This run uses the ASAP7 PDK with modified .lib files. The gates' delay, capacitance and power values were changed, so the results differ from those of the original ASAP7. The other PDK files (.lef, .gds, wire RC) are unchanged.

<file path="config.mk">
export PLATFORM = asap7
export DESIGN_NAME = alu_arbiter
export DESIGN_NICKNAME = d
export VERILOG_FILES = /design/src/rtl/alu_arbiter_pkg.sv /design/src/rtl/alu_arbiter_rr_arb2.sv /design/src/rtl/alu_arbiter.sv
export SDC_FILE = /design/constraint.sdc
export NUM_CORES = 1
export LEC_CHECK = 0
export ABC_CLOCK_PERIOD_IN_PS = 340
export BUFFER_PORTS_ARGS = -buffer_cell BUFx2_ASAP7_75t_R
export CAP_MARGIN = 20
export CORE_MARGIN = 1
export CORE_UTILIZATION = 40
export CORNER = TC
export DETAILED_ROUTE_END_ITERATION = 8
export GPL_ROUTABILITY_DRIVEN = 0
export PLACE_DENSITY = 0.73
export SLEW_MARGIN = 20
export SYNTH_ARGS = -nofsm -noshare
export SYNTH_HDL_FRONTEND = slang
export SYNTH_HIERARCHICAL = 1
export SYNTH_MINIMUM_KEEP_SIZE = 0
export SYNTH_SLANG_ARGS = --single-unit
export TC_NLDM_LIB_FILES = /design/modified/asap7sc7p5t_AO_RVT_TT_nldm_211120.lib /design/modified/asap7sc7p5t_INVBUF_RVT_TT_nldm_220122.lib /design/modified/asap7sc7p5t_OA_RVT_TT_nldm_211120.lib /design/modified/asap7sc7p5t_SIMPLE_RVT_TT_nldm_211120.lib /design/modified/asap7sc7p5t_SEQ_RVT_TT_nldm_220123.lib
</file>
<file path="constraint.sdc">
# times in ps, capacitances in fF
create_clock -name clk -period 340 [get_ports clk]
set_input_delay 34 -clock clk [delete_from_list [all_inputs] [get_ports clk]]
set_output_delay 34 -clock clk [all_outputs]
set_load 5 [all_outputs]
</file>
<file path="src/rtl/alu_arbiter_pkg.sv">
// Shared types and constants for the ALU sharing controller.
package alu_arbiter_pkg;

  localparam int WIDTH_DEF = 8;

  // ALU component select encodings
  localparam logic OP_ADD = 1'b0;
  localparam logic OP_MUL = 1'b1;

  typedef enum logic [1:0] {
    IDLE  = 2'd0,
    ISSUE = 2'd1,
    RESP  = 2'd2
  } state_t;

endpackage

</file>
<file path="src/rtl/alu_arbiter_rr_arb2.sv">
// Two-way round-robin grant: a lone requester always wins, a tie goes to
// whichever requester did not win last time.
module rr_arb2 (
  input  logic [1:0] valid,
  input  logic       last_grant,
  output logic [1:0] grant
);

  // One-hot grant from the valid pair and the previous winner
  always_comb begin
    grant = 2'b00;
    case (valid)
      2'b01:   grant = 2'b01;
      2'b10:   grant = 2'b10;
      2'b11:   grant = last_grant ? 2'b01 : 2'b10;
      default: grant = 2'b00;
    endcase
  end

endmodule

</file>
<file path="src/rtl/alu_arbiter.sv">
// Shares one combinational ALU between two requesters. One transaction is in
// flight at a time: accept in IDLE, capture the ALU result in ISSUE, hand it
// back in RESP until the owner takes it.
module alu_arbiter
  import alu_arbiter_pkg::*;
#(
  parameter int WIDTH = WIDTH_DEF
) (
  input  logic             clk,
  input  logic             rst,
  input  logic             req0_valid,
  output logic             req0_ready,
  input  logic             req0_op,
  input  logic [WIDTH-1:0] req0_a,
  input  logic [WIDTH-1:0] req0_b,
  input  logic             req1_valid,
  output logic             req1_ready,
  input  logic             req1_op,
  input  logic [WIDTH-1:0] req1_a,
  input  logic [WIDTH-1:0] req1_b,
  output logic             rsp0_valid,
  input  logic             rsp0_ready,
  output logic [WIDTH-1:0] rsp0_data,
  output logic             rsp1_valid,
  input  logic             rsp1_ready,
  output logic [WIDTH-1:0] rsp1_data,
  output logic             alu_select,
  output logic [WIDTH-1:0] alu_in_1,
  output logic [WIDTH-1:0] alu_in_2,
  input  logic [WIDTH-1:0] alu_out,
  output logic             busy
);

  state_t           state_q, state_d;
  logic             op_r;
  logic [WIDTH-1:0] a_r, b_r, result_r;
  logic             owner_r;
  logic             last_grant;
  logic [1:0]       grant;
  logic             accept;
  logic             release_rsp;

  rr_arb2 u_arb (
    .valid      ({req1_valid, req0_valid}),
    .last_grant (last_grant),
    .grant      (grant)
  );

  // Next state, handshakes and response qualifiers
  always_comb begin
    state_d     = state_q;
    req0_ready  = 1'b0;
    req1_ready  = 1'b0;
    rsp0_valid  = 1'b0;
    rsp1_valid  = 1'b0;
    accept      = 1'b0;
    release_rsp = 1'b0;
    case (state_q)
      IDLE: begin
        // ready only goes to the winner, so any grant is a handshake
        req0_ready = grant[0];
        req1_ready = grant[1];
        accept     = |grant;
        if (accept) state_d = ISSUE;
      end
      ISSUE: state_d = RESP;
      RESP: begin
        rsp0_valid  = ~owner_r;
        rsp1_valid  = owner_r;
        release_rsp = owner_r ? rsp1_ready : rsp0_ready;
        if (release_rsp) state_d = IDLE;
      end
      default: state_d = IDLE;
    endcase
  end

  // State, operand latch, result capture and fairness history
  always_ff @(posedge clk) begin
    if (rst) begin
      state_q    <= IDLE;
      op_r       <= 1'b0;
      a_r        <= '0;
      b_r        <= '0;
      result_r   <= '0;
      owner_r    <= 1'b0;
      last_grant <= 1'b1;
    end else begin
      state_q <= state_d;
      if (accept) begin
        owner_r <= grant[1];
        op_r    <= grant[1] ? req1_op : req0_op;
        a_r     <= grant[1] ? req1_a  : req0_a;
        b_r     <= grant[1] ? req1_b  : req0_b;
      end
      if (state_q == ISSUE) result_r <= alu_out;
      if (release_rsp) last_grant <= owner_r;
    end
  end

  assign alu_select = op_r;
  assign alu_in_1   = a_r;
  assign alu_in_2   = b_r;
  assign rsp0_data  = result_r;
  assign rsp1_data  = result_r;
  assign busy       = (state_q != IDLE);

endmodule

</file>
<file path="asap7_excerpts/config.mk">
# Excerpt of asap7/config.mk
# The design's config.mk overrides what is set with ?=.
export DONT_USE_CELLS          = *x1p*_ASAP7* *xp*_ASAP7*
export DONT_USE_CELLS          += SDF* ICG*
export PLACE_DENSITY ?= 0.60
export MIN_ROUTING_LAYER       ?= M2
export MIN_CLK_ROUTING_LAYER   ?= M4
export MAX_ROUTING_LAYER       ?= M7
</file>
<file path="asap7_excerpts/tech.lef">
# Excerpt of asap7/lef/asap7_tech_1x_201209.lef
LAYER M2
  TYPE ROUTING ;
  DIRECTION HORIZONTAL ;
  WIDTH 0.018 ;
  PITCH 0.045 0.036 ;
END M2
LAYER M3
  TYPE ROUTING ;
  DIRECTION VERTICAL ;
  PITCH 0.036 ;
  WIDTH 0.018 ;
END M3
LAYER M4
  TYPE ROUTING ;
  DIRECTION HORIZONTAL ;
  PITCH 0.048 ;
  WIDTH 0.024 ;
END M4
LAYER M5
  TYPE ROUTING ;
  DIRECTION VERTICAL ;
  PITCH 0.048 ;
  WIDTH 0.024 ;
END M5
LAYER M6
  TYPE ROUTING ;
  DIRECTION HORIZONTAL ;
  PITCH 0.064 ;
  WIDTH 0.032 ;
END M6
LAYER M7
  TYPE ROUTING ;
  DIRECTION VERTICAL ;
  PITCH 0.064 ;
  WIDTH 0.032 ;
  TYPE ROUTING ;
  DIRECTION VERTICAL ;
END M7
# Excerpt of asap7/lef/asap7sc7p5t_28_R_1x_220121a.lef
SITE asap7sc7p5t
  CLASS CORE ;
  SIZE 0.054 BY 0.270 ;
END asap7sc7p5t
</file>
<file path="asap7_excerpts/setRC.tcl">
# Excerpt of asap7/setRC.tcl
# kohm/um and fF/um, for estimates until the routed wires are extracted.
set_layer_rc -layer M2 -resistance 4.62311E-02 -capacitance 1.84542E-01
set_layer_rc -layer M3 -resistance 3.63251E-02 -capacitance 1.53955E-01
set_layer_rc -layer M4 -resistance 2.03083E-02 -capacitance 1.89434E-01
set_layer_rc -layer M5 -resistance 1.93005E-02 -capacitance 1.71593E-01
set_layer_rc -layer M6 -resistance 1.18619E-02 -capacitance 1.76146E-01
set_layer_rc -layer M7 -resistance 1.25311E-02 -capacitance 1.47030E-01
set_wire_rc -signal -resistance 3.23151E-02 -capacitance 1.73323E-01
set_wire_rc -clock -resistance 5.13971E-02 -capacitance 1.44549E-01
</file>
<file path="asap7_excerpts/modified/cells.lib">
/* modified .lib: these are not the original PDK's values */
/* An excerpt, not the whole library; the values are the modified ones that the flow read. It holds,
   for a selection of cell families, the type with the most instances after synthesis of the first
   run. Some cells of the worst setup path after layout of the first run are included. Some of that
   path's arcs have their delay table, with only the index points near the path's slews and loads.
   Further tables are examples, with their first few index points only. Units and nominal
   conditions, the same in each file, are given once. Other cells, attributes and tables are
   omitted. */
/* /design/modified/asap7sc7p5t_AO_RVT_TT_nldm_211120.lib (modified) */
library (asap7sc7p5t_AO_RVT_TT_nldm_211120) {
  delay_model : table_lookup;
  capacitive_load_unit (1,ff);
  leakage_power_unit : "1pW";
  time_unit : "1ps";
  voltage_unit : "1V";
  input_threshold_pct_fall : 50;
  input_threshold_pct_rise : 50;
  nom_voltage : 0.7;
  output_threshold_pct_fall : 50;
  output_threshold_pct_rise : 50;
  slew_lower_threshold_pct_fall : 10;
  slew_lower_threshold_pct_rise : 10;
  slew_upper_threshold_pct_fall : 90;
  slew_upper_threshold_pct_rise : 90;
  lu_table_template (delay_template_7x7_x1) {
    variable_1 : input_net_transition;
    variable_2 : total_output_net_capacitance;
  }
  power_lut_template (power_template_7x7_x1) {
    variable_1 : input_transition_time;
    variable_2 : total_output_net_capacitance;
  }
  cell (AOI211x1_ASAP7_75t_R) {
    area : 0.17496;
    leakage_power () {
      value : 76.3886;
    }
    pin (Y) {
      direction : output;
      function : "(!A1 * !B * !C) + (!A2 * !B * !C)";
      internal_power () {
        related_pin : "C";
        when : "(!A1 * !A2 * !B)";
        rise_power (power_template_7x7_x1) {
          index_1 ("5, 10, 20");
          index_2 ("0.72, 1.44, 2.88");
          values ( \
            "0.142421, 0.14429, 0.145924", \
            "0.138938, 0.140741, 0.143466", \
            "0.136055, 0.138, 0.139031" \
          );
        }
      }
    }
    pin (A1) {
      direction : input;
      capacitance : 0.681722;
      rise_capacitance : 0.67509;
      fall_capacitance : 0.681722;
    }
    pin (A2) {
      direction : input;
      capacitance : 0.751198;
      rise_capacitance : 0.738097;
      fall_capacitance : 0.751198;
    }
    pin (B) {
      direction : input;
      capacitance : 0.730958;
      rise_capacitance : 0.719579;
      fall_capacitance : 0.730958;
    }
    pin (C) {
      direction : input;
      capacitance : 0.800278;
      rise_capacitance : 0.800278;
      fall_capacitance : 0.799713;
    }
  }
  cell (AOI21x1_ASAP7_75t_R) {
    area : 0.11664;
    pin (Y) {
      direction : output;
      function : "(!A1 * !B) + (!A2 * !B)";
      timing () {
        related_pin : "A2";
        timing_sense : negative_unate;
        timing_type : combinational;
        cell_rise (delay_template_7x7_x1) {
          index_1 ("20, 40");
          index_2 ("1.44, 2.88");
          values ( \
            "33.1375, 44.0372", \
            "41.2173, 53.7289" \
          );
        }
      }
    }
    pin (A1) {
      direction : input;
      capacitance : 0.923392;
      rise_capacitance : 0.912029;
      fall_capacitance : 0.923392;
    }
    pin (A2) {
      direction : input;
      capacitance : 0.79953;
      rise_capacitance : 0.79953;
      fall_capacitance : 0.798846;
    }
    pin (B) {
      direction : input;
      capacitance : 0.941527;
      rise_capacitance : 0.941527;
      fall_capacitance : 0.939892;
    }
  }
}
/* /design/modified/asap7sc7p5t_INVBUF_RVT_TT_nldm_220122.lib (modified) */
library (asap7sc7p5t_INVBUF_RVT_TT_nldm_211120) {
  lu_table_template (delay_template_7x7_x1) {
    variable_1 : input_net_transition;
    variable_2 : total_output_net_capacitance;
  }
  cell (BUFx2_ASAP7_75t_R) {
    area : 0.0729;
    leakage_power () {
      value : 143.247;
    }
    pin (Y) {
      direction : output;
      function : "A";
    }
    pin (A) {
      direction : input;
      capacitance : 0.646478;
      rise_capacitance : 0.646478;
      fall_capacitance : 0.646418;
    }
  }
  cell (BUFx3_ASAP7_75t_R) {
    area : 0.08748;
    pin (Y) {
      direction : output;
      function : "A";
      timing () {
        related_pin : "A";
        timing_sense : positive_unate;
        timing_type : combinational;
        cell_rise (delay_template_7x7_x1) {
          index_1 ("20, 40, 80");
          index_2 ("1.44, 2.88, 5.76, 11.52");
          values ( \
            "23.6632, 26.4139, 31.2748, 40.323", \
            "29.7274, 32.56, 37.5022, 46.6645", \
            "37.9126, 40.8994, 45.8874, 55.0567" \
          );
        }
      }
    }
    pin (A) {
      direction : input;
      capacitance : 0.761804;
      rise_capacitance : 0.761804;
      fall_capacitance : 0.761775;
    }
  }
  cell (INVx1_ASAP7_75t_R) {
    area : 0.04374;
    leakage_power () {
      value : 45.5313;
    }
    pin (Y) {
      direction : output;
      function : "!A";
    }
    pin (A) {
      direction : input;
      capacitance : 0.557935;
      rise_capacitance : 0.557935;
      fall_capacitance : 0.557682;
    }
  }
  cell (INVx2_ASAP7_75t_R) {
    area : 0.05832;
    pin (Y) {
      direction : output;
      function : "!A";
      timing () {
        related_pin : "A";
        timing_sense : negative_unate;
        timing_type : combinational;
        cell_fall (delay_template_7x7_x1) {
          index_1 ("20, 40");
          index_2 ("1.44, 2.88, 5.76");
          values ( \
            "14.2967, 19.3363, 26.979", \
            "18.7737, 25.7393, 36.1049" \
          );
        }
      }
    }
    pin (A) {
      direction : input;
      capacitance : 1.07353;
      rise_capacitance : 1.07353;
      fall_capacitance : 1.07245;
    }
  }
}
/* /design/modified/asap7sc7p5t_OA_RVT_TT_nldm_211120.lib (modified) */
library (asap7sc7p5t_OA_RVT_TT_nldm_211120) {
  lu_table_template (delay_template_7x7_x1) {
    variable_1 : input_net_transition;
    variable_2 : total_output_net_capacitance;
  }
  power_lut_template (power_template_7x7_x1) {
    variable_1 : input_transition_time;
    variable_2 : total_output_net_capacitance;
  }
  cell (OA211x2_ASAP7_75t_R) {
    area : 0.11664;
    leakage_power () {
      value : 122.003;
    }
    pin (Y) {
      direction : output;
      function : "(A1 * B * C) + (A2 * B * C)";
      timing () {
        related_pin : "A1";
        timing_sense : positive_unate;
        timing_type : combinational;
        cell_rise (delay_template_7x7_x1) {
          index_1 ("5, 10, 20");
          index_2 ("1.44, 2.88, 5.76");
          values ( \
            "39.8553, 46.198, 56.7879", \
            "41.9899, 48.3407, 58.918", \
            "46.6789, 53.0067, 63.5528" \
          );
        }
      }
      internal_power () {
        related_pin : "C";
        when : "(!A1 * A2 * B)";
        rise_power (power_template_7x7_x1) {
          index_1 ("5, 10");
          index_2 ("1.44, 2.88");
          values ( \
            "0.124067, 0.128142", \
            "0.122767, 0.126934" \
          );
        }
      }
    }
    pin (A1) {
      direction : input;
      capacitance : 0.566187;
      rise_capacitance : 0.560423;
      fall_capacitance : 0.566187;
    }
    pin (A2) {
      direction : input;
      capacitance : 0.599613;
      rise_capacitance : 0.599315;
      fall_capacitance : 0.599613;
    }
    pin (B) {
      direction : input;
      capacitance : 0.456822;
      rise_capacitance : 0.456822;
      fall_capacitance : 0.449557;
    }
    pin (C) {
      direction : input;
      capacitance : 0.469167;
      rise_capacitance : 0.469167;
      fall_capacitance : 0.459193;
    }
  }
}
/* /design/modified/asap7sc7p5t_SIMPLE_RVT_TT_nldm_211120.lib (modified) */
library (asap7sc7p5t_SIMPLE_RVT_TT_nldm_211120) {
  lu_table_template (delay_template_7x7_x1) {
    variable_1 : input_net_transition;
    variable_2 : total_output_net_capacitance;
  }
  cell (AND3x1_ASAP7_75t_R) {
    area : 0.08748;
    leakage_power () {
      value : 103.783;
    }
    pin (Y) {
      direction : output;
      function : "(A * B * C)";
      timing () {
        related_pin : "C";
        timing_sense : positive_unate;
        timing_type : combinational;
        cell_rise (delay_template_7x7_x1) {
          index_1 ("20, 40");
          index_2 ("1.44, 2.88, 5.76");
          values ( \
            "32.1498, 39.1109, 51.8635", \
            "35.3827, 42.4484, 55.2627" \
          );
        }
      }
    }
    pin (A) {
      direction : input;
      capacitance : 0.725399;
      rise_capacitance : 0.724595;
      fall_capacitance : 0.725399;
    }
    pin (B) {
      direction : input;
      capacitance : 0.680208;
      rise_capacitance : 0.680208;
      fall_capacitance : 0.665554;
    }
    pin (C) {
      direction : input;
      capacitance : 0.679317;
      rise_capacitance : 0.679317;
      fall_capacitance : 0.663311;
    }
  }
  cell (NAND2x1_ASAP7_75t_R) {
    area : 0.08748;
    leakage_power () {
      value : 113.132;
    }
    pin (Y) {
      direction : output;
      function : "(!A) + (!B)";
      timing () {
        related_pin : "A";
        timing_sense : negative_unate;
        timing_type : combinational;
        cell_rise (delay_template_7x7_x1) {
          index_1 ("5, 10, 20");
          index_2 ("0.72, 1.44");
          values ( \
            "13.9053, 17.8773", \
            "16.2039, 20.3064", \
            "21.1059, 25.131" \
          );
        }
      }
    }
    pin (A) {
      direction : input;
      capacitance : 1.25753;
      rise_capacitance : 1.25753;
      fall_capacitance : 1.21154;
    }
    pin (B) {
      direction : input;
      capacitance : 1.25772;
      rise_capacitance : 1.25583;
      fall_capacitance : 1.25772;
    }
  }
  cell (NOR2x1_ASAP7_75t_R) {
    area : 0.08748;
    leakage_power () {
      value : 76.3184;
    }
    pin (Y) {
      direction : output;
      function : "(!A * !B)";
      timing () {
        related_pin : "A";
        timing_sense : negative_unate;
        timing_type : combinational;
        cell_rise (delay_template_7x7_x1) {
          index_1 ("5, 10");
          index_2 ("0.72, 1.44");
          values ( \
            "13.1046, 17.066", \
            "15.2276, 19.2204" \
          );
        }
      }
    }
    pin (A) {
      direction : input;
      capacitance : 0.831129;
      rise_capacitance : 0.799907;
      fall_capacitance : 0.831129;
    }
    pin (B) {
      direction : input;
      capacitance : 0.844259;
      rise_capacitance : 0.844259;
      fall_capacitance : 0.842209;
    }
  }
}
/* /design/modified/asap7sc7p5t_SEQ_RVT_TT_nldm_220123.lib (modified) */
library (asap7sc7p5t_SEQ_RVT_TT_nldm_220123) {
  lu_table_template (delay_template_7x7) {
    variable_1 : input_net_transition;
    variable_2 : total_output_net_capacitance;
  }
  power_lut_template (passive_power_template_7x1) {
    variable_1 : input_transition_time;
  }
  cell (DFFHQNx1_ASAP7_75t_R) {
    area : 0.2916;
    leakage_power () {
      value : 147.032;
    }
    pin (QN) {
      direction : output;
      function : "IQN";
      timing () {
        related_pin : "CLK";
        timing_sense : non_unate;
        timing_type : rising_edge;
        cell_rise (delay_template_7x7) {
          index_1 ("10, 20, 40, 80");
          index_2 ("0.72, 1.44, 2.88");
          values ( \
            "56.8752, 62.5829, 71.8705", \
            "60.6874, 66.3968, 75.6833", \
            "67.0064, 72.7183, 82.0115", \
            "75.7194, 81.4091, 90.708" \
          );
        }
      }
    }
    pin (CLK) {
      direction : input;
      capacitance : 0.384536;
      rise_capacitance : 0.384318;
      fall_capacitance : 0.384536;
      internal_power () {
        when : "(!D * !QN)";
        fall_power (passive_power_template_7x1) {
          index_1 ("5, 10");
          values ( \
            "0.298395, 0.296611" \
          );
        }
      }
    }
    pin (D) {
      direction : input;
      capacitance : 0.452646;
      rise_capacitance : 0.452646;
      fall_capacitance : 0.450122;
    }
    ff (IQN,IQNN) {
      clocked_on : "CLK";
      next_state : "!D";
    }
  }
}
</file>
(results with the modified .lib)
Yosys cells after proc, flatten, opt, wreduce, memory -nomap -nowiden
Index checks and enable logic that the tools add are counted.
- eq/ne operators: 7
- bitwise gates (word level): 1
- multiplexer cells: 15
- reductions and logical operators: 4
- operators by type and width (cell ; number):
    $mux 8 ; 2
    $pmux 2 s3 ; 2
    $mux 1 ; 8
    $eq 2x2->1 const B ; 3
    $mux 2 ; 3
    $eq 2x1->1 const B ; 2
    $ne 2x2->1 const B ; 2
    $logic_not 2->1 ; 1
    $reduce_and 2->1 ; 1
    $reduce_bool 2->1 ; 1
    $reduce_or 2->1 ; 1
    $not 1->1 ; 1
- output and inout port bits: 38
- input bits: 48
- word-level logic and storage cells: 34
- bits in registers: 29

Longest topological paths before layout
Gate-level depths: netlist of the first run.
- depth after elaboration: 5
- mapped depth: 7
- gate-level depth less buffers: 5

Modules after synthesis
Netlist of the first run, hierarchy kept.
- modules (own cells, without submodules) (module ; area each (µm²) ; cells an instance ; times used ; seq. area each (µm²)):
    alu_arbiter ; 22.060 ; 183 ; 1 ; 8.456
    rr_arb2 ; 0.277 ; 3 ; 1 ; 0.000

Least setup slack after synthesis of the first run
No wires, ideal clock.
- kind: register to register
- start point: register last_grant
- end point: register a_r[5], in the netlist alu_in_1[5]
- cell stages (with the launch flop): 8
- buffers on the path: 2
- setup slack: -15.3 ps
- library setup time: 19.1 ps
- required time: 320.9 ps
- clock period less this slack: 355.3 ps
- arrival: 336.2 ps
- path through: DFFHQNx1 > INVx1 > AOI21x1 > BUFx6f > OA21x2 > BUFx6f > OA211x2 > AOI211x1
- longest elaborated chain between the ends: 4
- elaborated cells between the ends (all ways): 5
- classes of those cells: mux (4); reduce/logical (1)
- RTL lines (item ; RTL line ; text):
    start: declaration ; alu_arbiter.sv:38 ; logic last_grant;
    start signal: assignment ; alu_arbiter.sv:96 ; if (release_rsp) last_grant <= owner_r;
    $mux 2 (*) ; alu_arbiter_rr_arb2.sv:15 ; 2'b11: grant = last_grant ? 2'b01 : 2'b10;
    $pmux 2 s3 (*) ; alu_arbiter_rr_arb2.sv:12 ; case (valid)
    named net grant[1] ; alu_arbiter.sv:39 ; logic [1:0] grant;
    $reduce_or 2->1 ; alu_arbiter.sv:63 ; accept = |grant;
    $mux 1 ; alu_arbiter.sv:58 ; case (state_q)
    end signal: assignment ; alu_arbiter.sv:92 ; a_r <= grant[1] ? req1_a : req0_a;
    end: declaration ; alu_arbiter.sv:36 ; logic [WIDTH-1:0] a_r, b_r, result_r;
Mark *: on every way through the listed nets, which the timed path passes. The rest lies on a longest branch.
A chain may end at the register's enable or synchronous reset.

Worst setup path after layout of the first run
- start point: register last_grant
- end point: output port req1_ready
- longest elaborated chain between the ends: 3
- RTL lines (item ; RTL line ; text):
    $mux 2 ; alu_arbiter_rr_arb2.sv:15 ;
    $pmux 2 s3 ; alu_arbiter_rr_arb2.sv:12 ;
    named net grant[1] ; alu_arbiter.sv:39 ;
    $mux 1 ; alu_arbiter.sv:58 ;
    end: declaration ; alu_arbiter.sv:17 ; output logic req1_ready,
The timed path passes the listed nets, and every way through them passes these cells.

Cells and area after synthesis of the first run, for the excerpt's cell types
- cells by type (cell type ; number ; area (µm²)):
    INVx1 ; 50 ; 2.187
    DFFHQNx1 ; 29 ; 8.456
    OA211x2 ; 26 ; 3.033
    NAND2x1 ; 19 ; 1.662
    AOI211x1 ; 17 ; 2.974
    BUFx2 ; 14 ; 1.021
    AND3x1 ; 5 ; 0.437
    BUFx3 ; 2 ; 0.175
    AOI21x1 ; 1 ; 0.117
    NOR2x1 ; 1 ; 0.087
    INVx2 ; 1 ; 0.058
    other types (6) ; 21 ; 2.129
    total ; 186 ; 22.337

Cell delays on the worst setup path of the routed design of the first run
Loads are pin plus wire capacitance. Wire resistance can move a delay away from a plain table lookup.
- kind: register to output
- clock arrival at the launching flip-flop: 57.3 ps
- arcs (cell type ; arc ; transitions ; wire delay to the input (ps) ; input transition (ps) ; fanout ; load capacitance (fF) ; cell delay (ps)):
    DFFHQNx1 ; CLK->QN ; rise->rise ; 0.0 ; 27.6 ; 2 ; 1.90 ; 71.7
    INVx2 ; A->Y ; rise->fall ; 0.1 ; 33.9 ; 3 ; 2.10 ; 20.3
    AOI21x1 ; A2->Y ; fall->rise ; 0.1 ; 22.6 ; 3 ; 2.41 ; 41.6
    BUFx3 ; A->Y ; rise->rise ; 0.1 ; 56.0 ; 6 ; 9.61 ; 46.6
    AND3x1 ; C->Y ; rise->rise ; 0.4 ; 39.6 ; 2 ; 1.71 ; 36.6
    BUFx3 ; A->Y ; rise->rise ; 0.1 ; 23.5 ; 1 ; 5.17 ; 31.1
- arrival: 306.6 ps
- required time: 306.0 ps
- setup slack: -0.6 ps

(results with the modified .lib)
==> flow_metrics.py, run 1 <==
metrics = {
    "outcome": {
        "status": "finished with violations",
        "violations": "setup timing",
    },
    "placed_design": {
        "placed_area_sq_um": 29.5,
        "dpl.hpwl_microns": 375,
        "portBuffers": 85,
        "dp_slack_ps": -1.58,
    },
    "die": {
        "core_sq_um": 53.9,
        "num_rows": 27,
        "die_width_microns": 9.47,
        "start_util": 0.414,
        "die_area_sq_um": 89.7,
        "num_io_pins": 86,
        "die_h_microns": 9.47,
    },
    "grt": {
        "grt_pass1_wl_microns": 798,
        "gr-total-overflow": 0,
        "grt_pass1_vias": 1845,
        "gr-usage-all-layers": 0.0707,
        "grt_max_degree": 20,
    },
    "worst_setup_path": {
        "r2r_end": "alu_in_2[7]",
        "rr_startpoint": "last_grant",
        "reg2reg_depth": 7,
        "critPathRequiredTime_ps": 306,
        "cp-end-kind": "output pin",
        "start_kind": "flip-flop",
        "critPathKind": "reg2out",
        "crit_path_max_fanout": 6,
        "cp.arrival_ps": 307,
        "reg2reg_slack_ps": 0.5,
    },
    "route": {
        "wire_per_inst_microns": 1.56,
        "avgViaCountPerCell": 5.83,
        "dr.pass1.iters": 2,
        "ant_nets": 0,
        "first_iter_violations": 23,
        "routed_wirelength_microns": 511,
        "drc": 0,
        "vias": 1912,
    },
    "sta": {
        "finalMaxSlewViolations": 0,
        "fin_ws_ps": -0.611,
        "hold_viol": 0,
        "rsz0062_at_grt": "true",
        "finClkSkew_ps": 3.23,
        "period_minus_slack_ps": 341,
        "worst_pin_slew_ps": 123,
        "maxSlewHeadroom": 0.616,
        "clock.fmax_mhz": 2940,
        "fin_crit_sh": 1.00,
        "setup_viol": 1,
    },
    "cts": {
        "clk_pin_slew_ps": 28,
        "clockBufferDepth": 2,
        "cts-root-buf": "BUFx2",
        "cts-hold-fix-buffers": 0,
        "tritoncts": "done",
        "clock-sinks": 29,
        "clk_latency_ps": 57,
        "htree_levels": 2,
        "cts_made_buffers": 5,
    },
    "final_layout": {
        "fillers": 331,
        "mostFrequentLayoutCell": "BUFx2",
        "final_cell_mix": "BUFx2 (89), INVx1 (50), DFFHQNx1 (29), OA211x2 (26), NAND2x1 (18)",
        "final_nets": 322,
        "syn2layout_area_growth_pct": 38.1,
        "antenna_cells": 0,
        "layout-drive-gt1-share": 0.515,
        "fin_area_sq_um": 30.9,
    },
    "run": {
        "maxCapViolCount": 0,
    },
    "power": {
        "leakage_uw": 0.0228,
        "power_frac_seq": 0.308,
        "switching_power_uw": 115,
        "peakVddDrop_v": 0.00162,
        "switching_share": 0.496,
        "p_clk_frac": 0.192,
        "power_density_nw_per_um2": 7520,
        "comb_power_share": 0.500,
        "power.internal_uw": 117,
    },
    "synth": {
        "yosysUniqueCellTypes": 17,
        "synth_fp_nets": 234,
        "synthesis.area_sq_um": 22.3,
        "syn_area_per_cell_sq_um": 0.120,
        "synth_seq_area_share": 0.379,
        "synth_seq_cells": 29,
        "netlist_instances": 186,
        "yosysWarnings": 33,
    },
    "hold_path": {
        "hold_class": "in2reg",
        "holdPathEnd": "rsp0_data[5]",
        "hold_path_depth": 2,
        "holdCritStartpoint": "alu_out[5]",
    },
}
[kinds of logic (layout without fill, tap and decap cells)]
group,after synthesis,count (layout),synth area share
AOI/OAI and AO/OA,60,62,0.342
buffers and inverters,69,155,0.167
DFF,29,29,0.379
and+or+nand+nor,28,28,0.112
[what timing repair did]
| action | in CTS | in global routing |
|---|---|---|
| setup endpoints to repair | 17 | 16 |
| setup buffers | 1 | 2 |
| gates cloned | 1 | 2 |
| gates resized for setup | 1 | 3 |
| pin swaps | 2 | 23 |
| hold endpoints to repair | 0 | 0 |
[through the flow]
| stage | util | power [uW] | std cells | hold slack (ps) | setup TNS [ps] |
|---|---|---|---|---|---|
| 6_report | 0.572 | 232 | 328 | 21.5 | -0.611 |
| 5_1_grt | 0.572 | 243 | 328 | 17.2 | -127 |
| 4_1_cts | 0.560 | 230 | 324 | 19.4 | -4.26 |
| 3_5_place_dp | 0.546 | 185 | 315 | 81.6 | -4.04 |
| 3_3_place_gp | 0.546 | 184 | 315 | 81.6 | 0 |
| 2_1_floorplan | - | 158 | 186 | 67.5 | 0 |
[how the worst max path moves through the flow]
stage	from	endpoint	depth (start not counted)
2_1_floorplan	last_grant	alu_in_1[5]	7
3_3_place_gp	last_grant	alu_in_1[4]	5
3_5_place_dp	last_grant	alu_in_1[1]	5
4_1_cts	last_grant	alu_in_1[0]	7
5_1_grt	last_grant	req1_ready	5
6_report	last_grant	req1_ready	5
[worst max-delay path, stage by stage (launching register included)]
cell and delay, ps:
DFFHQNx1 72, INVx2 20, AOI21x1 42, BUFx3 47
AND3x1 37, BUFx3 31
[power groups by stage]
stage | clock network (uW) | logic [uW] | registers, uW
3_3_place_gp | 0 | 111 | 73.6
3_5_place_dp | 0 | 112 | 73.3
6_report | 44.5 | 116 | 71.5
2_1_floorplan | 0 | 84.5 | 73.2
5_1_grt | 48.2 | 122 | 72.4
4_1_cts | 45.1 | 114 | 71.4
[cell type report]
type	count	area [sq um]	share of cell area
Clock buffer	6	0.481	0.0156
Clock inverter	1	0.0437	0.00142
Inverter	51	2.26	0.0733
Multi-Input combinational cell	90	10.4	0.337
Sequential cell	29	8.46	0.274
Tap cell	54	1.57	0.0510
Timing Repair Buffer	97	7.63	0.247
[synth_stat cells]
cell type	n	area, sq um
AND2x2	2	0.175
AND2x4	1	0.146
AND3x1	5	0.437
AO21x1	10	0.875
AOI211x1	17	2.97
AOI21x1	1	0.117
BUFx2	14	1.02
BUFx3	2	0.175
BUFx6f	2	0.292
DFFHQNx1	29	8.46
INVx1	50	2.19
INVx2	1	0.0583
NAND2x1	19	1.66
NOR2x1	1	0.0875
OA211x2	26	3.03
OA21x2	4	0.408
OAI21x1	2	0.233
[flip-flops by register name (all words and copies together), names as in the netlist]
signal      count
owner_r         1
alu_in_2        8
last_grant      1
alu_select      1
alu_in_1        8
rsp0_data       8
state_q         2
[per-layer routing]
metal,GRT usage,wire [microns],vias up
M7,0,0,-
M6,0,0,0
M5,0.0372,37,0
M4,0.0504,79,47
M3,0.118,199,142
M2,0.146,195,948
M1,-,-,775
(Power assumes the default switching activity.)
==> run 2: changes to the inputs <==
--- a/config.mk
+++ b/config.mk
@@ -9,10 +9,10 @@
 export BUFFER_PORTS_ARGS = -buffer_cell BUFx2_ASAP7_75t_R
 export CAP_MARGIN = 20
-export CORE_MARGIN = 1
+export CORE_MARGIN = 1.2
 export CORE_UTILIZATION = 40
 export CORNER = TC
 export DETAILED_ROUTE_END_ITERATION = 8
 export GPL_ROUTABILITY_DRIVEN = 0
-export PLACE_DENSITY = 0.73
+export PLACE_DENSITY_LB_ADDON = 0.12
 export SLEW_MARGIN = 20
 export SYNTH_ARGS = -nofsm -noshare
==> constraint.sdc (replaced) <==
# times in ps, capacitances in fF
create_clock -name clk -period 340 [get_ports clk]
set_input_delay 34 -clock clk [delete_from_list [all_inputs] [get_ports clk]]
set_output_delay 34 -clock clk [all_outputs]
set_load 10 [all_outputs]
(results with the modified .lib)
==> run 2 against run 1 <==
Against the previous run:
- sequential cell count unchanged
- first-iteration DRC count increased by 110%
- design area increased by 1.4%
- cell count increased by 0.61%
- critical endpoint unchanged
- sequential share of layout area decreased by 0.38 points
- the flow still finishes with violations (setup timing)
==> flow_metrics.py, run 2 (synthesis results as in run 1) <==
metrics = {
    "power": {
        "peakVddDrop_v": 0.00157,
        "comb_power_share": 0.577,
        "power.internal_uw": 116,
        "power_uw": 266,
        "p_clk_frac": 0.155,
        "leakage_uw": 0.0237,
        "switching_power_uw": 149,
        "power_frac_seq": 0.269,
        "power_density_nw_per_um2": 8490,
        "switching_share": 0.563,
    },
    "route": {
        "drc": 0,
        "avgViaCountPerCell": 5.66,
        "dr.pass1.iters": 2,
        "wl_m4_microns": 53,
        "ant_nets": 0,
        "dr_wl_m3_microns": 212,
        "drt-m2-wl_microns": 211,
        "routed_wirelength_microns": 521,
        "first_iter_violations": 48,
        "wire_per_inst_microns": 1.58,
        "vias": 1869,
    },
    "grt": {
        "gr-usage-all-layers": 0.0671,
        "grt_pass1_vias": 1886,
        "grt_pass1_wl_microns": 842,
        "gr-total-overflow": 0,
        "grt_max_degree": 20,
    },
    "die": {
        "num_io_pins": 86,
        "start_util": 0.414,
        "die_area_sq_um": 97.5,
        "core_sq_um": 53.9,
        "die_h_microns": 9.87,
        "num_rows": 27,
        "die_width_microns": 9.87,
    },
    "cts": {
        "cts-root-buf": "BUFx2",
        "cts-hold-fix-buffers": 0,
        "clk_pin_slew_ps": 30,
        "cts_made_buffers": 5,
        "clk_latency_ps": 59,
        "clockBufferDepth": 2,
        "tritoncts": "done",
        "htree_levels": 2,
        "clock-sinks": 29,
    },
    "final_layout": {
        "syn2layout_area_growth_pct": 40.1,
        "final_cell_mix": "BUFx2 (88), INVx1 (52), DFFHQNx1 (29), OA211x2 (26), NAND2x1 (19)",
        "antenna_cells": 0,
        "final_nets": 323,
        "mostFrequentLayoutCell": "BUFx2",
        "fin_area_sq_um": 31.3,
        "layout-drive-gt1-share": 0.514,
        "fillers": 355,
    },
    "worst_setup_path": {
        "cp.arrival_ps": 314,
        "critPathKind": "reg2out",
        "critPathRequiredTime_ps": 306,
        "cp-end-kind": "output pin",
        "start_kind": "flip-flop",
        "crit_path_max_fanout": 3,
    },
    "sta": {
        "fin_crit_sh": 1.02,
        "clock.fmax_mhz": 2870,
        "tns_ps": -44.7,
        "setup_viol": 12,
        "maxSlewHeadroom": 0.602,
        "worst_pin_slew_ps": 127,
        "hold_ws_ps": 19.6,
        "fin_ws_ps": -7.97,
        "finalMaxSlewViolations": 0,
        "hold_viol": 0,
        "period_minus_slack_ps": 348,
        "rsz0062_at_grt": "true",
        "finClkSkew_ps": 4.80,
    },
    "placed_design": {
        "placed_area_sq_um": 29.6,
        "portBuffers": 85,
        "dpl.hpwl_microns": 385,
    },
    "outcome": {
        "violations": "setup timing",
        "status": "finished with violations",
    },
    "hold_path": {
        "hold_class": "in2reg",
    },
    "run": {
        "maxCapViolCount": 0,
    },
}
## run 2: cell count changes in the layout (fill, tap and decap cells not counted), sizes merged
cell | previous run | this run
INV | 52 | 54
## run 2: routing by layer
metal  track usage  vias up  part of all wire
M2           0.141      933              0.40
M3           0.115      107              0.41
M4          0.0419       51              0.10
M7               0        -                 0
M5          0.0342        0             0.084
M6               0        0                 0
M1               -      778                 -
## run 2: stage by stage
stage                     utilization  setup slack [ps]  instances
after floorplan                     -             0.333        186
after global placement          0.549              1.38        317
after detailed placement        0.549             -2.09        317
after CTS                       0.577             -7.80        329
after global routing            0.580             -19.8        330
final                           0.580             -7.97        330
## run 2: power by group through the flow
stage,sequential [uW],combinational (uW),clock [uW]
2_1_floorplan,73.2,118,0
3_3_place_gp,73.5,146,0
3_5_place_dp,73.3,147,0
4_1_cts,71.4,153,41.4
5_1_grt,72.4,160,44.6
6_report,71.4,153,41.1
## run 2: path summary, 6_finish.rpt
check	from	end	slack, ps	cells after the start
worst max register to register	last_grant	alu_in_1[1]	-6	8
worst min-delay path	alu_out[7]	rsp0_data[7]	20	2
worst max-delay path	last_grant	req1_ready	-8	6
worst min register to register	alu_in_1[2]	alu_in_1[2]	81	1
## run 2: cell type report
cell class | instances | area, sq um | area share
Inverter | 51 | 2.26 | 0.0722
Timing Repair Buffer | 98 | 8.02 | 0.256
Tap cell | 54 | 1.57 | 0.0503
Clock buffer | 5 | 0.365 | 0.0116
Multi-Input combinational cell | 90 | 10.5 | 0.335
Sequential cell | 29 | 8.46 | 0.270
Clock inverter | 3 | 0.131 | 0.00419
## run 2: what timing repair did
item	4_1_cts	5_1_grt
pin swaps	8	11
setup endpoints to repair	18	19
gates cloned	2	1
resized for setup	10	3
setup buffers	2	0
## run 2: critical path, stage by stage, from the launching register on
cell and delay, ps:
DFFHQNx1 73, INVx2 20, AOI21x1 41, BUFx3 40, BUFx12f 24, AND3x4 30
BUFx12f 24
==> run 3: changes to the inputs <==
PLACE_DENSITY = 0.74   (was not set)
PLACE_DENSITY_LB_ADDON = not set   (was 0.12)
(results with the modified .lib)
==> run 3 against run 2 <==
Against the previous run:
- the flow now finishes without violations
- combinational power hardly changed
- register-to-register slack better by 7 ps
- non-clock buffer count is 2 higher
- worst setup slack better by 9.3 ps
- via count is 0.70% higher
- clock power is 5.6% higher
- design area is 2.0% higher
- cell count is 0.30% higher
- critical path type is now reg2reg
- largest cell class unchanged
==> flow_metrics.py, run 3 (synthesis results as in run 1) <==
metrics = {
    "hold_path": {
        "holdPathEnd": "rsp0_data[4]",
        "hold_path_depth": 2,
        "hold_class": "in2reg",
        "holdCritStartpoint": "alu_out[4]",
    },
    "cts": {
        "clockBufferDepth": 2,
        "htree_levels": 2,
        "cts_made_buffers": 5,
        "cts-root-buf": "BUFx2",
        "clk_pin_slew_ps": 28,
        "tritoncts": "done",
        "clock-sinks": 29,
        "clk_latency_ps": 58,
    },
    "worst_setup_path": {
        "critPathRequiredTime_ps": 375,
        "max_stage_delay_ps": 72,
        "cp-end-kind": "flip-flop",
        "critPathKind": "reg2reg",
        "start_kind": "flip-flop",
        "crit_buf_inv": 4,
        "rr_startpoint": "last_grant",
        "crit_path_max_fanout": 8,
        "slowest_stage": "DFFHQNx1",
        "reg2reg_slack_ps": 1,
        "r2r_end": "alu_in_1[6]",
        "worstPathCellList": "INVx2 -> AOI21x1 -> BUFx3 -> BUFx12f -> BUFx12f -> NAND2x1 -> OA211x2 -> AOI211x1",
        "cp_top_family": "compound AO/OA/AOI/OAI gates",
        "reg2reg_depth": 8,
        "crit_top_cell": "BUFx12f",
        "cp.arrival_ps": 373,
    },
    "final_layout": {
        "final-instance-count-excl-fill": 331,
        "antenna_cells": 0,
        "syn2layout_area_growth_pct": 42.8,
        "mostFrequentLayoutCell": "BUFx2",
        "layout-drive-gt1-share": 0.534,
        "final_cell_mix": "BUFx2 (88), INVx1 (50), DFFHQNx1 (29), OA211x2 (26), AOI211x1 (17)",
        "fin_area_sq_um": 31.9,
        "final_nets": 325,
        "fillers": 313,
    },
    "sta": {
        "fin_crit_sh": 0.996,
        "finClkSkew_ps": 4.67,
        "hold_viol": 0,
        "clock.fmax_mhz": 2950,
        "maxSlewHeadroom": 0.630,
        "worst_pin_slew_ps": 118,
        "finalMaxSlewViolations": 0,
        "rsz0062_at_grt": "true",
        "setup_viol": 0,
        "period_minus_slack_ps": 339,
    },
    "route": {
        "wire_per_inst_microns": 1.58,
        "drt-m2-wl_microns": 217,
        "avgViaCountPerCell": 5.69,
        "dr.pass1.iters": 2,
        "dr_wl_m3_microns": 214,
        "ant_nets": 0,
        "drc": 0,
        "wl_m4_microns": 61,
        "vias": 1882,
        "first_iter_violations": 30,
        "routed_wirelength_microns": 524,
    },
    "die": {
        "die_area_sq_um": 97.5,
        "die_h_microns": 9.87,
        "die_width_microns": 9.87,
        "start_util": 0.414,
        "num_rows": 27,
        "num_io_pins": 86,
        "core_sq_um": 53.9,
    },
    "power": {
        "leakage_uw": 0.0246,
        "power_density_nw_per_um2": 8480,
        "peakVddDrop_v": 0.00145,
    },
    "placed_design": {
        "placed_area_sq_um": 29.4,
        "dp_cells": 315,
        "dpl.hpwl_microns": 382,
        "portBuffers": 85,
    },
    "run": {
        "maxCapViolCount": 0,
    },
    "grt": {
        "grt_max_degree": 20,
        "grt_pass1_vias": 1827,
        "gr-usage-all-layers": 0.0653,
        "gr-total-overflow": 0,
        "grt_pass1_wl_microns": 812,
    },
    "outcome": {
        "status": "completed",
    },
}
## run 3: changes by cell type in the layout (fill, tap and decap cells not counted), moves of 2 or more
| cell | change |
|---|---|
| INVx1 | -2 |
| BUFx6f | +2 |
| NAND2x1 | -3 |
| NAND2x2 | +3 |
## run 3: through the flow
stage | hold WS [ps] | setup TNS [ps] | util | setup WS [ps] | power, uW
after floorplan | 67.5 | 0 | - | 0.333 | 192
after global placement | 81.7 | 0 | 0.545 | 1.78 | 218
after detailed placement | 81.6 | -65.3 | 0.545 | -6.42 | 219
after CTS | 20.1 | -17.2 | 0.576 | -6.17 | 268
after global routing | 16.6 | -171 | 0.592 | -12.8 | 283
final | 20.6 | 0 | 0.592 | 1.35 | 271
## run 3: timing repair
action / CTS / global route
hold buffers: 0 / 0
endpoints found under the setup margin: 18 / 19
gates cloned: 2 / 3
setup buffers: 3 / 1
gates resized for setup: 11 / 10
pin swaps: 4 / 8
## run 3: how the worst max path moves through the flow
stage | from | endpoint | depth (start not counted)
5_1_grt | last_grant | alu_select | 6
6_report | last_grant | alu_in_1[6] | 8
4_1_cts | last_grant | alu_in_1[6] | 6
3_5_place_dp | last_grant | alu_in_2[3] | 7
2_1_floorplan | last_grant | alu_in_1[5] | 7
3_3_place_gp | last_grant | alu_in_2[6] | 7
## run 3: area by class of cell
cell class,instances,area (sq um),area share
tap,54,1.57,0.0494
clock buffer,6,0.481,0.0151
sequential,29,8.46,0.265
clock inverter,1,0.0437,0.00137
inverter,51,2.26,0.0708
timing repair buffer,100,8.33,0.261
multi-input combinational,90,10.8,0.337
## run 3: power by group
group	leakage [uW]	total, uW	internal [uW]	switching (uW)
registers	0.00419	71.1	63.6	7.50
clock network	0.000542	43.4	14.2	29.2
logic	0.0198	156	43.0	113
## run 3: worst reg2reg max path: cells and delay by family, from the launching register on
kind            cells  stage delay (ps)
buf+inv             4              104
simple gates        1               14
compound gates      3              125
flops               1               72
## run 3: routing by layer
layer	up-vias	track usage	part of all wire
M3	126	0.111	0.41
M5	0	0.0286	0.059
M7	-	0	0
M1	781	-	-
M4	47	0.0419	0.12
M6	0	0	0
M2	928	0.142	0.41
